## src/rtl/spm_pkg.sv

```systemverilog
// Shared types and constants for the serial-parallel multiplier.
package spm_pkg;

  typedef enum logic [1:0] {
    IDLE,
    RUN,
    FIN
  } state_t;

  localparam logic CSA_RST = 1'b0;

  // Counter must reach 2*width inclusive.
  function automatic int cnt_width(input int width);
    return $clog2(2 * width) + 1;
  endfunction

endpackage

```

## src/rtl/spm_csa_cell.sv

```systemverilog
// Single-bit carry-save cell: adds one partial-product bit, the incoming sum and its own carry.
module spm_csa_cell
  import spm_pkg::*;
(
  input  logic clk,
  input  logic rst,
  input  logic enable,
  input  logic clear,
  input  logic x_bit,
  input  logic y_bit,
  input  logic sum_in,
  output logic sum
);

  logic carry;
  logic pp;

  assign pp = x_bit & y_bit;

  // NOTE: non-blocking so every cell sees its neighbour's pre-edge sum.
  always_ff @(posedge clk or negedge rst) begin
    if (!rst) begin
      sum   <= CSA_RST;
      carry <= CSA_RST;
    end else if (clear) begin
      sum   <= CSA_RST;
      carry <= CSA_RST;
    end else if (enable) begin
      sum   <= pp ^ sum_in ^ carry;
      carry <= (pp & sum_in) | (pp & carry) | (sum_in & carry);
    end
  end

endmodule

```

## src/rtl/spm_seq_mult.sv

```systemverilog
// Serial-parallel multiplier: x loaded in parallel, y streamed LSB-first, 2*WIDTH-bit product
// streamed LSB-first through a chain of WIDTH carry-save cells.
module spm_seq_mult
  import spm_pkg::*;
#(
  parameter int WIDTH     = 32,
  parameter bit SIGNED_EN = 1'b1
) (
  input  logic             clk,
  input  logic             rst,
  input  logic             start,
  output logic             ready,
  input  logic [WIDTH-1:0] x,
  input  logic             signed_mode,
  input  logic             en,
  input  logic             y,
  output logic             p,
  output logic             p_valid,
  output logic             p_last,
  output logic             done
);

  localparam int               CNT_W    = cnt_width(WIDTH);
  localparam logic [CNT_W-1:0] CNT_LAST = CNT_W'(2 * WIDTH - 1);
  localparam logic [CNT_W-1:0] CNT_YMSB = CNT_W'(WIDTH - 1);
  localparam logic [CNT_W-1:0] CNT_YEND = CNT_W'(WIDTH);

  state_t           state, state_nxt;
  logic [CNT_W-1:0] cnt;
  logic [WIDTH-1:0] x_q;
  logic [WIDTH-1:0] s;
  logic             signed_q;
  logic             y_msb;
  logic             y_bit;
  logic             accept;
  logic             step;

  assign ready  = (state == IDLE);
  assign accept = ready & start;
  assign step   = (state == RUN) & en;
  assign y_bit  = (cnt < CNT_YEND) ? y : (signed_q & y_msb);

  always_ff @(posedge clk or negedge rst) begin
    if (!rst) state <= IDLE;
    else      state <= state_nxt;
  end

  // NOTE: default first so no path through the case can infer a latch.
  always_comb begin
    state_nxt = state;
    case (state)
      IDLE:    if (start) state_nxt = RUN;
      RUN:     if (en && cnt == CNT_LAST) state_nxt = FIN;
      FIN:     state_nxt = IDLE;
      default: state_nxt = IDLE;
    endcase
  end

  always_ff @(posedge clk or negedge rst) begin
    if (!rst) begin
      cnt      <= '0;
      x_q      <= '0;
      signed_q <= 1'b0;
      y_msb    <= 1'b0;
      p_valid  <= 1'b0;
      p_last   <= 1'b0;
    end else begin
      p_valid <= step;
      p_last  <= step && (cnt == CNT_LAST);
      if (accept) begin
        x_q      <= x;
        signed_q <= SIGNED_EN & signed_mode;
        cnt      <= '0;
        y_msb    <= 1'b0;
      end else if (step) begin
        cnt <= cnt + CNT_W'(1);
        if (cnt == CNT_YMSB) y_msb <= y;
      end
    end
  end

  assign done = p_last;
  assign p    = p_valid & s[0];

  for (genvar i = 0; i < WIDTH; i++) begin : g_cell
    logic sum_in;
    if (i == WIDTH - 1) begin : g_msb
      // Signed: this cell carries negative weight; recycling its own sum sign-extends the accumulator.
      assign sum_in = signed_q & s[i];
    end else begin : g_mid
      assign sum_in = s[i+1];
    end
    spm_csa_cell u_cell (
      .clk    (clk),
      .rst    (rst),
      .enable (step),
      .clear  (accept),
      .x_bit  (x_q[i]),
      .y_bit  (y_bit),
      .sum_in (sum_in),
      .sum    (s[i])
    );
  end

endmodule
```

## config.mk

```make
export PLATFORM = asap7
export DESIGN_NAME = spm_seq_mult
export DESIGN_NICKNAME = d
export VERILOG_FILES = /design/src/rtl/spm_pkg.sv /design/src/rtl/spm_csa_cell.sv /design/src/rtl/spm_seq_mult.sv
export SDC_FILE = /design/constraint.sdc
export NUM_CORES = 1
export LEC_CHECK = 0
export ABC_AREA = 1
export BUFFER_PORTS_ARGS = -buffer_cell BUFx2_ASAP7_75t_R
export CELL_PAD_IN_SITES_DETAIL_PLACEMENT = 2
export CELL_PAD_IN_SITES_GLOBAL_PLACEMENT = 2
export CORE_ASPECT_RATIO = 0.8
export CORE_UTILIZATION = 40
export CORNER = BC
export CTS_CLUSTER_SIZE = 14
export DETAILED_ROUTE_END_ITERATION = 7
export HOLD_SLACK_MARGIN = 10.0
export PLACE_DENSITY_LB_ADDON = 0.05
export SLEW_MARGIN = 30
export SYNTH_ARGS = -nofsm -noshare
export SYNTH_HDL_FRONTEND = slang
export SYNTH_HIERARCHICAL = 1
export SYNTH_MINIMUM_KEEP_SIZE = 0
export SYNTH_SLANG_ARGS = --single-unit
```

## constraint.sdc

```tcl
# times in ps, capacitances in fF
create_clock -name clk -period 500 [get_ports clk]
set_input_delay 25 -clock clk [delete_from_list [all_inputs] [get_ports clk]]
set_output_delay 25 -clock clk [all_outputs]
set_load 5 [all_outputs]
```

Word-level counts from Yosys, hierarchy flattened
Cells that the tools add are included.
{"block": "word_totals", "latch_bits": 0, "mem_bits_ro": 0, "regBits": 109, "output_inout_bits": 5, "wordCells": 483, "memories": 0, "mem_bits_rw": 0, "in_bits": 38}
{"block": "op_classes", "div_mod_pow": 0, "n_mux": 137, "n_reduce_logical": 7, "bitwise_logic": 261, "multipliers": 0, "n_eq_ne": 5, "magnitude_cmp": 1, "shifts": 0, "add_sub_neg": 1}
{"op": "$and A1 B1 Y1", "n": 133}
{"op": "$mux W1", "n": 132}
{"op": "$or A1 B1 Y1", "n": 64}
{"op": "$xor A1 B1 Y1", "n": 64}
{"op": "$mux W7", "n": 2}
{"op": "$add A7 B1 Y7 const B", "n": 1}
{"op": "$eq A7 B5 Y1 const B", "n": 1}
{"op": "$eq A7 B6 Y1 const B", "n": 1}
{"op": "$lt A7 B6 Y1 const B", "n": 1}
{"op": "$mux W2", "n": 2}
{"op": "$pmux W2 S2", "n": 1}
{"op": "$reduce_and A2 Y1", "n": 2}
{"op": "$reduce_bool A2 Y1", "n": 2}
{"op": "$eq A2 B1 Y1 const B", "n": 1}
{"op": "$logic_and A1 B1 Y1", "n": 2}
{"op": "$logic_not A2 Y1", "n": 1}
{"op": "$ne A2 B1 Y1 const B", "n": 1}
{"op": "$ne A2 B2 Y1 const B", "n": 1}

Depth between registers and ports, before layout
Gate-level depths: netlist (run 1).
{"block": "depth", "ltp_word": 8, "mapped_depth": 8, "depth_no_buf": 8}

Modules after synthesis
Netlist (run 1), hierarchy kept.
{"mod": "spm_csa_cell", "n_inst": 32, "cells_per_inst": 20, "area_per_inst_um2": 2.493}
{"mod": "spm_seq_mult", "n_inst": 1, "cells_per_inst": 221, "area_per_inst_um2": 32.790}

Least setup slack after synthesis (run 1)
OpenSTA, ideal clock, no wires.
{"block": "synth_path", "path_type": "register to register", "from": "reg cnt[6]", "to": "reg g_cell[30].u_cell.carry", "n_path_buf": 0, "stages_incl_launch_ff": 9, "required_ps": 484.9, "arrival_ps": 348.6, "synth_period_minus_slack_ps": 363.7, "setup_ps": 15.1, "slack_ps": 136.3, "path_cell_list": "DFFASRHQNx1 AND2x2 INVx1 AND3x1 AO21x1 NAND2x2 INVx1 AOI21x1 OAI21x1"}
{"block": "synth_via", "elab_chain_len": 8, "elab_cells_between_ends": 9}
{"element": "start, declared", "line": "spm_seq_mult.sv:29", "rtl": "logic [CNT_W-1:0] cnt;"}
{"element": "start signal, assigned", "line": "spm_seq_mult.sv:76", "rtl": "cnt <= cnt + CNT_W'(1);"}
{"element": "$lt A7 B6 Y1 *", "line": "spm_seq_mult.sv:41", "rtl": "assign y_bit = (cnt < CNT_YEND) ? y : (signed_q & y_msb);"}
{"element": "$mux W1 *", "line": "spm_seq_mult.sv:41"}
{"element": "via y_bit", "line": "spm_seq_mult.sv:34", "rtl": "logic y_bit;"}
{"element": "$and A1 B1 Y1 *", "line": "spm_csa_cell.sv:18", "rtl": "assign pp = x_bit & y_bit;"}
{"element": "$and A1 B1 Y1", "line": "spm_csa_cell.sv:30", "rtl": "carry <= (pp & sum_in) | (pp & carry) | (sum_in & carry);"}
{"element": "$or A1 B1 Y1 * (2 in a row)", "line": "spm_csa_cell.sv:30"}
{"element": "$mux W1 *", "line": "spm_csa_cell.sv:28", "rtl": "end else if (enable) begin"}
{"element": "$mux W1 *", "line": "spm_csa_cell.sv:25", "rtl": "end else if (clear) begin"}
{"element": "end signal, assigned", "line": "spm_csa_cell.sv:30"}
{"element": "end, declared", "line": "spm_csa_cell.sv:15", "rtl": "logic carry;"}
The timed path passes the listed nets; every way through them passes the cells marked *. The select of a mux whose other input is x is not followed.
A chain may end at the register's enable or synchronous reset.

Worst setup path in the final report (run 1)
{"block": "layout_path", "from": "reg cnt[6]", "to": "reg g_cell[7].u_cell.sum"}
{"block": "layout_via", "elab_chain_len": 7}
{"element": "$lt A7 B6 Y1", "line": "spm_seq_mult.sv:41"}
{"element": "$mux W1", "line": "spm_seq_mult.sv:41"}
{"element": "via y_bit", "line": "spm_seq_mult.sv:34"}
{"element": "$and A1 B1 Y1", "line": "spm_csa_cell.sv:18"}
{"element": "$xor A1 B1 Y1 (2 in a row)", "line": "spm_csa_cell.sv:29", "rtl": "sum <= pp ^ sum_in ^ carry;"}
{"element": "$mux W1", "line": "spm_csa_cell.sv:28"}
{"element": "$mux W1", "line": "spm_csa_cell.sv:25"}
{"element": "end signal, assigned", "line": "spm_csa_cell.sv:29"}
{"element": "end, declared", "line": "spm_csa_cell.sv:12", "rtl": "output logic sum"}
The timed path passes the listed nets, and every way through them passes these cells. The select of a mux whose other input is x is not followed.

==> key figures, run 1 <==
CTS
  • Post-CTS setup buffer count: 0
  • H-tree Lvls: 3
  • CTS clk-pin slew, worst paths: roughly 24 ps
  • Root Driver: BUFx4
  • CTS Buffer Depth: 2
  • CTS buffer count: 9
  • Post_cts resized: 0
  • CTS Hold Bufs: between 100 and 150
  • Clock Latency Late Sink: 53 ps
  • Clock tree from TritonCTS: done
  • Clk sinks: 109

Cells and area
  • Final #Nets: ~1100
  • Inserted Diodes: 0
  • Share of layout cells above drive strength 1: 0.235
  • Final Util: 0.474
  • Area Overhead vs Synth: 16.9%

Yosys
  • Yosys top cell by area: DFFASRHQNx1
  • Cells after Synth: approximately 860
  • Syn_area_per_cell: around 0.13 µm²
  • Ys Warns: between 60 and 70
  • Leading register cell type out of synthesis: DFFASRHQNx1
  • Yosys cell types: 28
  • Synth area leaders: DFFASRHQNx1 37%, OAI21x1 13%, NOR2x1 11%
  • Register area share after synthesis: 0.367
  • Synthesized area: between 100 and 150 µm²
  • Number of synthesized register bits: roughly 110
  • Synth async-reset ratio: 1.00
  • Commonest cells in the netlist: 174 x INVx1, 138 x NOR2x1, 130 x OAI21x1
  • Top cell type's share of synthesized area: 0.367
  • Top-count cell post-synth: INVx1

Die
  • Row count: 55
  • Die Span Y: between 15 and 20 µm
  • Die Wd: about 21 µm
  • Full die area: approximately 350 µm²
  • IO Count: 43
  • Initial Utilization: 0.406
  • Core Region: about 280 µm²

STA
  • Least-Margin Pin Slew: 208 ps
  • Final setup violation count: 0
  • Minimum clock period after layout: 298 ps
  • RSZ-0062 raised after global routing: no
  • Final Cycle Share: 0.595
  • Worst slew margin: 0.350
  • Clk_skew: around 4.5 ps
  • Max Fclk: between 3 and 4 GHz
  • Slew Limit Fails: 0
  • Final hold violations: 0
  • Setup TNS: 0 ps

Global routing
  • Vias in the first global route: between 7000 and 8000
  • Pin count of the biggest net entering global routing: 90
  • Total grt overflow: 0
  • First-pass GRT wire length: ~3400 µm
  • Total Routing Usage GR: 0.0738

Critical path
  • Critical Path AT: approximately 340 ps
  • RR Startpoint: cnt[6]
  • Critical path endpoint: g_cell[7].u_cell/sum
  • Worst Setup End Kind: flip-flop
  • Crit. Startpoint: cnt[6]
  • R2R Path End: g_cell[7].u_cell/sum
  • Path depth of the worst reg2reg path: 9
  • Data required, critical path: around 540 ps
  • R2R setup slack: between 200 and 250 ps
  • Critical path start-end classification: flip-flop to flip-flop
  • Startpoint types: flip-flop
  • Crit path max fanout: 21

Placed design
  • Routability cong.: 0.531
  • HPWL Detailed: 1300 µm
  • Port Buffers: 42

Worst hold path
  • HP Class: primary input to async pin

Pwr
  • Comb pwr share: 0.559
  • Pint: 901 µW
  • Clk pwr share: 0.119
  • Part of the power in registers: 0.321
  • Pwr per Cell Area: 12400 nW/µm²
  • P_sw: roughly 730 µW
  • Leakage Power: 0.0679 µW
  • Switching Share: 0.449
  • Max IR drop VDD: approximately 2.4 mV

Route
  • Vias per inst: roughly 5.8
  • DRC violations left: 0
  • Routed WL: about 2000 µm
  • Avg WL per Cell: 1.63 µm
  • Antenna Violating Nets Remaining: 0
  • Via count: roughly 7100
  • TritonRoute pass-1 iters: 3
  • 1st-iter DRT viols: about 120

Status
  • Status: completed

Job
  • MaxCap Viol Count: 0
[logic make-up after synthesis]
logic type	count (synthesis)	share of synthesized area
other	33	0.0128
buffers and inverters	186	0.0844
XOR/XNOR	64	0.0995
AO/OA/AOI/OAI	205	0.207
AND/OR/NAND/NOR	264	0.229
flip-flops	109	0.367
[cells in the final DEF (no fill, tap or decap), drive strengths merged, types with 32 or more instances in the layout]
master / n
INV: 182
BUF: 168
NOR2: 141
OAI21: 130
DFFASRHQN: 109
TIEHI: 109
NAND2: 106
AO21: 37
AOI21: 35
XOR2: 32
XNOR2: 32
[routing by layer]
layer / wire (µm) / track usage / vias to the layer above / share of wire
M1: - / - / 2835 / -
M2: 890 / 0.176 / 4057 / 0.45
M3: 979 / 0.151 / 134 / 0.50
M4: 62 / 0.0172 / 37 / 0.031
M5: 44 / 0.0166 / 0 / 0.022
M6: 0 / 0 / 0 / 0
M7: 0 / 0 / - / 0
[worst min-delay path by stage]
stage	start	endpoint	cells after the start	slack [ps]
3_5_place_dp	x[13]	x_q[13]	2	42
2_1_floorplan	rst	cnt[0]	0	8
3_3_place_gp	x[10]	x_q[10]	2	42
5_1_grt	en	state[1]	4	15
4_1_cts	rst	g_cell[9].u_cell/sum	2	12
6_report	rst	g_cell[9].u_cell/sum	3	18
[sequential cells by signal, indices dropped and copies added, names as in the netlist]
| name | count |
|---|---|
| signed_q | 1 |
| y_msb | 1 |
| p_valid | 1 |
| state | 2 |
| g_cell.u_cell/carry | 32 |
| x_q | 32 |
| g_cell.u_cell/sum | 32 |
| done | 1 |
| cnt | 7 |
[through the flow]
stage / instance area (µm²) / power [µW] / setup slack (ps) / hold slack, ps / cells
2_1_floorplan: 116 / 1330 / 136 / 8.10 / 937
3_3_place_gp: 121 / 1400 / 210 / 41.8 / 1085
3_5_place_dp: 121 / 1400 / 205 / 41.9 / 1085
4_1_cts: 131 / 1650 / 201 / 11.6 / 1209
5_1_grt: 132 / 1710 / 189 / 14.7 / 1212
6_report: 132 / 1630 / 202 / 17.6 / 1212
[layout make-up]
type | instances | area, µm²
Fill cell | 1926 | 146
Multi-Input combinational cell | 533 | 60.3
Sequential cell | 109 | 41.3
Timing Repair Buffer | 158 | 12.2
Inverter | 177 | 7.80
Tie cell | 109 | 4.77
Tap cell | 110 | 3.21
Clock buffer | 10 | 1.15
Clock inverter | 6 | 0.831
[critical path, cell delays in order, from the launching register on]
cell and delay (ps):
DFFASRHQNx1 57, AND2x2 26, INVx1 10, AND3x1 18, AO21x2 74, BUFx6f 41, NAND2x2 11, INVx1 14
OAI21x1 9, OAI21x1 10
[power by group through the flow]
stage          Combinational, µW  Sequential [µW]  Clock, µW
2_1_floorplan                802              526          0
3_3_place_gp                 861              535          0
3_5_place_dp                 865              536          0
4_1_cts                      919              527        201
5_1_grt                      964              534        209
6_report                     914              525        195
Power figures use the tool's default switching activity.
==> run 2, diff against run 1 <==
==> constraint.sdc (replaced) <==
# times in ps, capacitances in fF
create_clock -name clk -period 303 [get_ports clk]
set_input_delay 15.15 -clock clk [delete_from_list [all_inputs] [get_ports clk]]
set_output_delay 15.15 -clock clk [all_outputs]
set_load 5 [all_outputs]
==> run 2 against run 1 <==
  * Register-to-register slack got worse by 150 ps
  * First-iteration DRC count decreased by 0.81%
  * Global-route usage increased by 0.46 points
  * Sequential power increased by 65%
  * Final cell count increased by 3.3%
  * Clock power increased by 73%
  * Critical path depth unchanged
  * Worst hold slack got worse by 3.7 ps
==> key figures, run 2 (synthesis results as in run 1) <==
STA
  • Final hold violations: 0
  • Worst slew margin: 0.603
  • Setup TNS: 0 ps
  • Max Fclk: roughly 4 GHz
  • RSZ-0062 raised after global routing: no
  • Slew Limit Fails: 0
  • Clk_skew: just under 4 ps
  • Least-Margin Pin Slew: about 130 ps
  • Minimum clock period after layout: 248 ps
  • Hold WS: 13.9 ps
  • Final setup violation count: 0
  • Final Cycle Share: 0.818

Status
  • Status: completed

Die
  • Die Span Y: between 15 and 20 µm
  • Core Region: between 200 and 300 µm²
  • Row count: 55
  • Die Wd: roughly 21 µm
  • IO Count: 43
  • Full die area: ~350 µm²
  • Initial Utilization: 0.406

CTS
  • Clock Latency Late Sink: 51 ps
  • Clk sinks: around 110
  • Post_cts resized: 0
  • Clock tree from TritonCTS: done
  • CTS clk-pin slew, worst paths: 23 ps
  • CTS Buffer Depth: 2
  • CTS buffer count: 9
  • Root Driver: BUFx4
  • H-tree Lvls: 3

Global routing
  • First-pass GRT wire length: 3620 µm
  • Vias in the first global route: between 7000 and 8000
  • Total Routing Usage GR: 0.0784
  • Pin count of the biggest net entering global routing: 47
  • Total grt overflow: 0

Pwr
  • Pwr per Cell Area: between 20000 and 25000 nW/µm²
  • Comb pwr share: 0.559
  • Switching Share: 0.437
  • Clk pwr share: 0.123
  • Total power: ~2700 µW
  • Part of the power in registers: 0.318
  • Max IR drop VDD: 3.99 mV
  • Leakage Power: between 0.06 and 0.07 µW
  • Pint: about 1500 µW
  • P_sw: between 1000 and 1500 µW

Cells and area
  • Most common cell after layout, fill and taps aside: BUFx2
  • Final #Nets: about 1200
  • Filler cells: 1950
  • Most frequent cells in the layout: 182 x BUFx2, 174 x INVx1, 138 x NOR2x1
  • Area of the multi-input gates: ~60 µm²
  • Area Overhead vs Synth: 19.5%
  • Layout Cells excl Fill: approximately 1300
  • Share of layout cells above drive strength 1: 0.262
  • Biggest regs: g_cell.u_cell/carry (32), g_cell.u_cell/sum (32), x_q (32)
  • Reg area: 41.3 µm²
  • Inserted Diodes: 0

Route
  • DRC violations left: 0
  • TritonRoute pass-1 iters: 3
  • Routed WL: 2110 µm
  • Antenna Violating Nets Remaining: 0
  • Avg WL per Cell: around 1.7 µm
  • Vias per inst: just under 6
  • Via count: between 7000 and 8000
  • 1st-iter DRT viols: roughly 120

Critical path
  • Worst Setup End Kind: flip-flop
  • Data required, critical path: between 300 and 400 ps
  • Crit path max fanout: 11
  • Critical path start-end classification: flip-flop to flip-flop
  • Startpoint types: flip-flop
  • R2R setup slack: 55 ps
  • Critical Path AT: about 280 ps
  • Crit. Startpoint: cnt[6]
  • RR Startpoint: cnt[6]

Worst hold path
  • Hold Crit Start: x[8]
  • HP Class: primary input to flip-flop

Placed design
  • Port Buffers: 42
  • Inst Count DP: 1096
  • Routability cong.: 0.529
  • HPWL Detailed: approximately 1400 µm

Job
  • MaxCap Viol Count: 0
-- run 2: layout make-up --
cell class	instances	area share
Sequential cell	109	0.307
Multi-Input combinational cell	533	0.449
Tap cell	110	0.0239
Timing Repair Buffer	198	0.112
Clock buffer	14	0.0138
Tie cell	109	0.0355
Inverter	177	0.0580
Clock inverter	2	0.00108
-- run 2: path summary, 6_finish.rpt --
path                                           endpoint  depth (start not counted)
min in group asynchronous                       x_q[14]                          5
worst max-delay path            g_cell[30].u_cell/carry                          9
max in group asynchronous       g_cell[25].u_cell/carry                          5
worst max register to register  g_cell[30].u_cell/carry                          9
worst min-delay path                             x_q[8]                          5
worst min register to register                   cnt[1]                          1
-- run 2: repair_timing --
item	4_1_cts	5_1_grt
hold buffers	140	0
setup buffers	0	0
endpoints found under the hold margin	73	0
-- run 2: metal layers --
| layer | vias to the layer above | part of all wire | routed length, µm | global-route usage |
|---|---|---|---|---|
| M7 | - | 0 | 0 | 0 |
| M5 | 0 | 0.019 | 40 | 0.0143 |
| M6 | 0 | 0 | 0 | 0 |
| M1 | 2926 | - | - | - |
| M4 | 39 | 0.036 | 76 | 0.0171 |
| M3 | 162 | 0.51 | 1070 | 0.165 |
| M2 | 4147 | 0.44 | 924 | 0.185 |
-- run 2: critical path: stages, from the launching register on --
cell         delay [ps]
DFFASRHQNx1          56
AND2x2               26
INVx1                10
AND3x1               19
AO21x2               39
BUFx3                36
NAND2x2              10
INVx1                13
AOI21x1               9
OAI21x1              10
-- run 2: power by group through the flow --
| stage | logic (µW) | registers, µW | clock network [µW] |
|---|---|---|---|
| after floorplan | 1310 | 869 | 0 |
| after global placement | 1420 | 882 | 0 |
| after detailed placement | 1430 | 884 | 0 |
| after CTS | 1530 | 870 | 346 |
| after global routing | 1610 | 881 | 358 |
| final | 1530 | 868 | 337 |
-- run 2: per-stage QoR --
stage	worst slack (ps)	instance area, µm²	util
2_1_floorplan	33.0	116	-
3_3_place_gp	66.2	122	0.441
3_5_place_dp	58.6	122	0.441
4_1_cts	54.6	134	0.485
5_1_grt	45.2	134	0.485
6_report	55.3	134	0.485
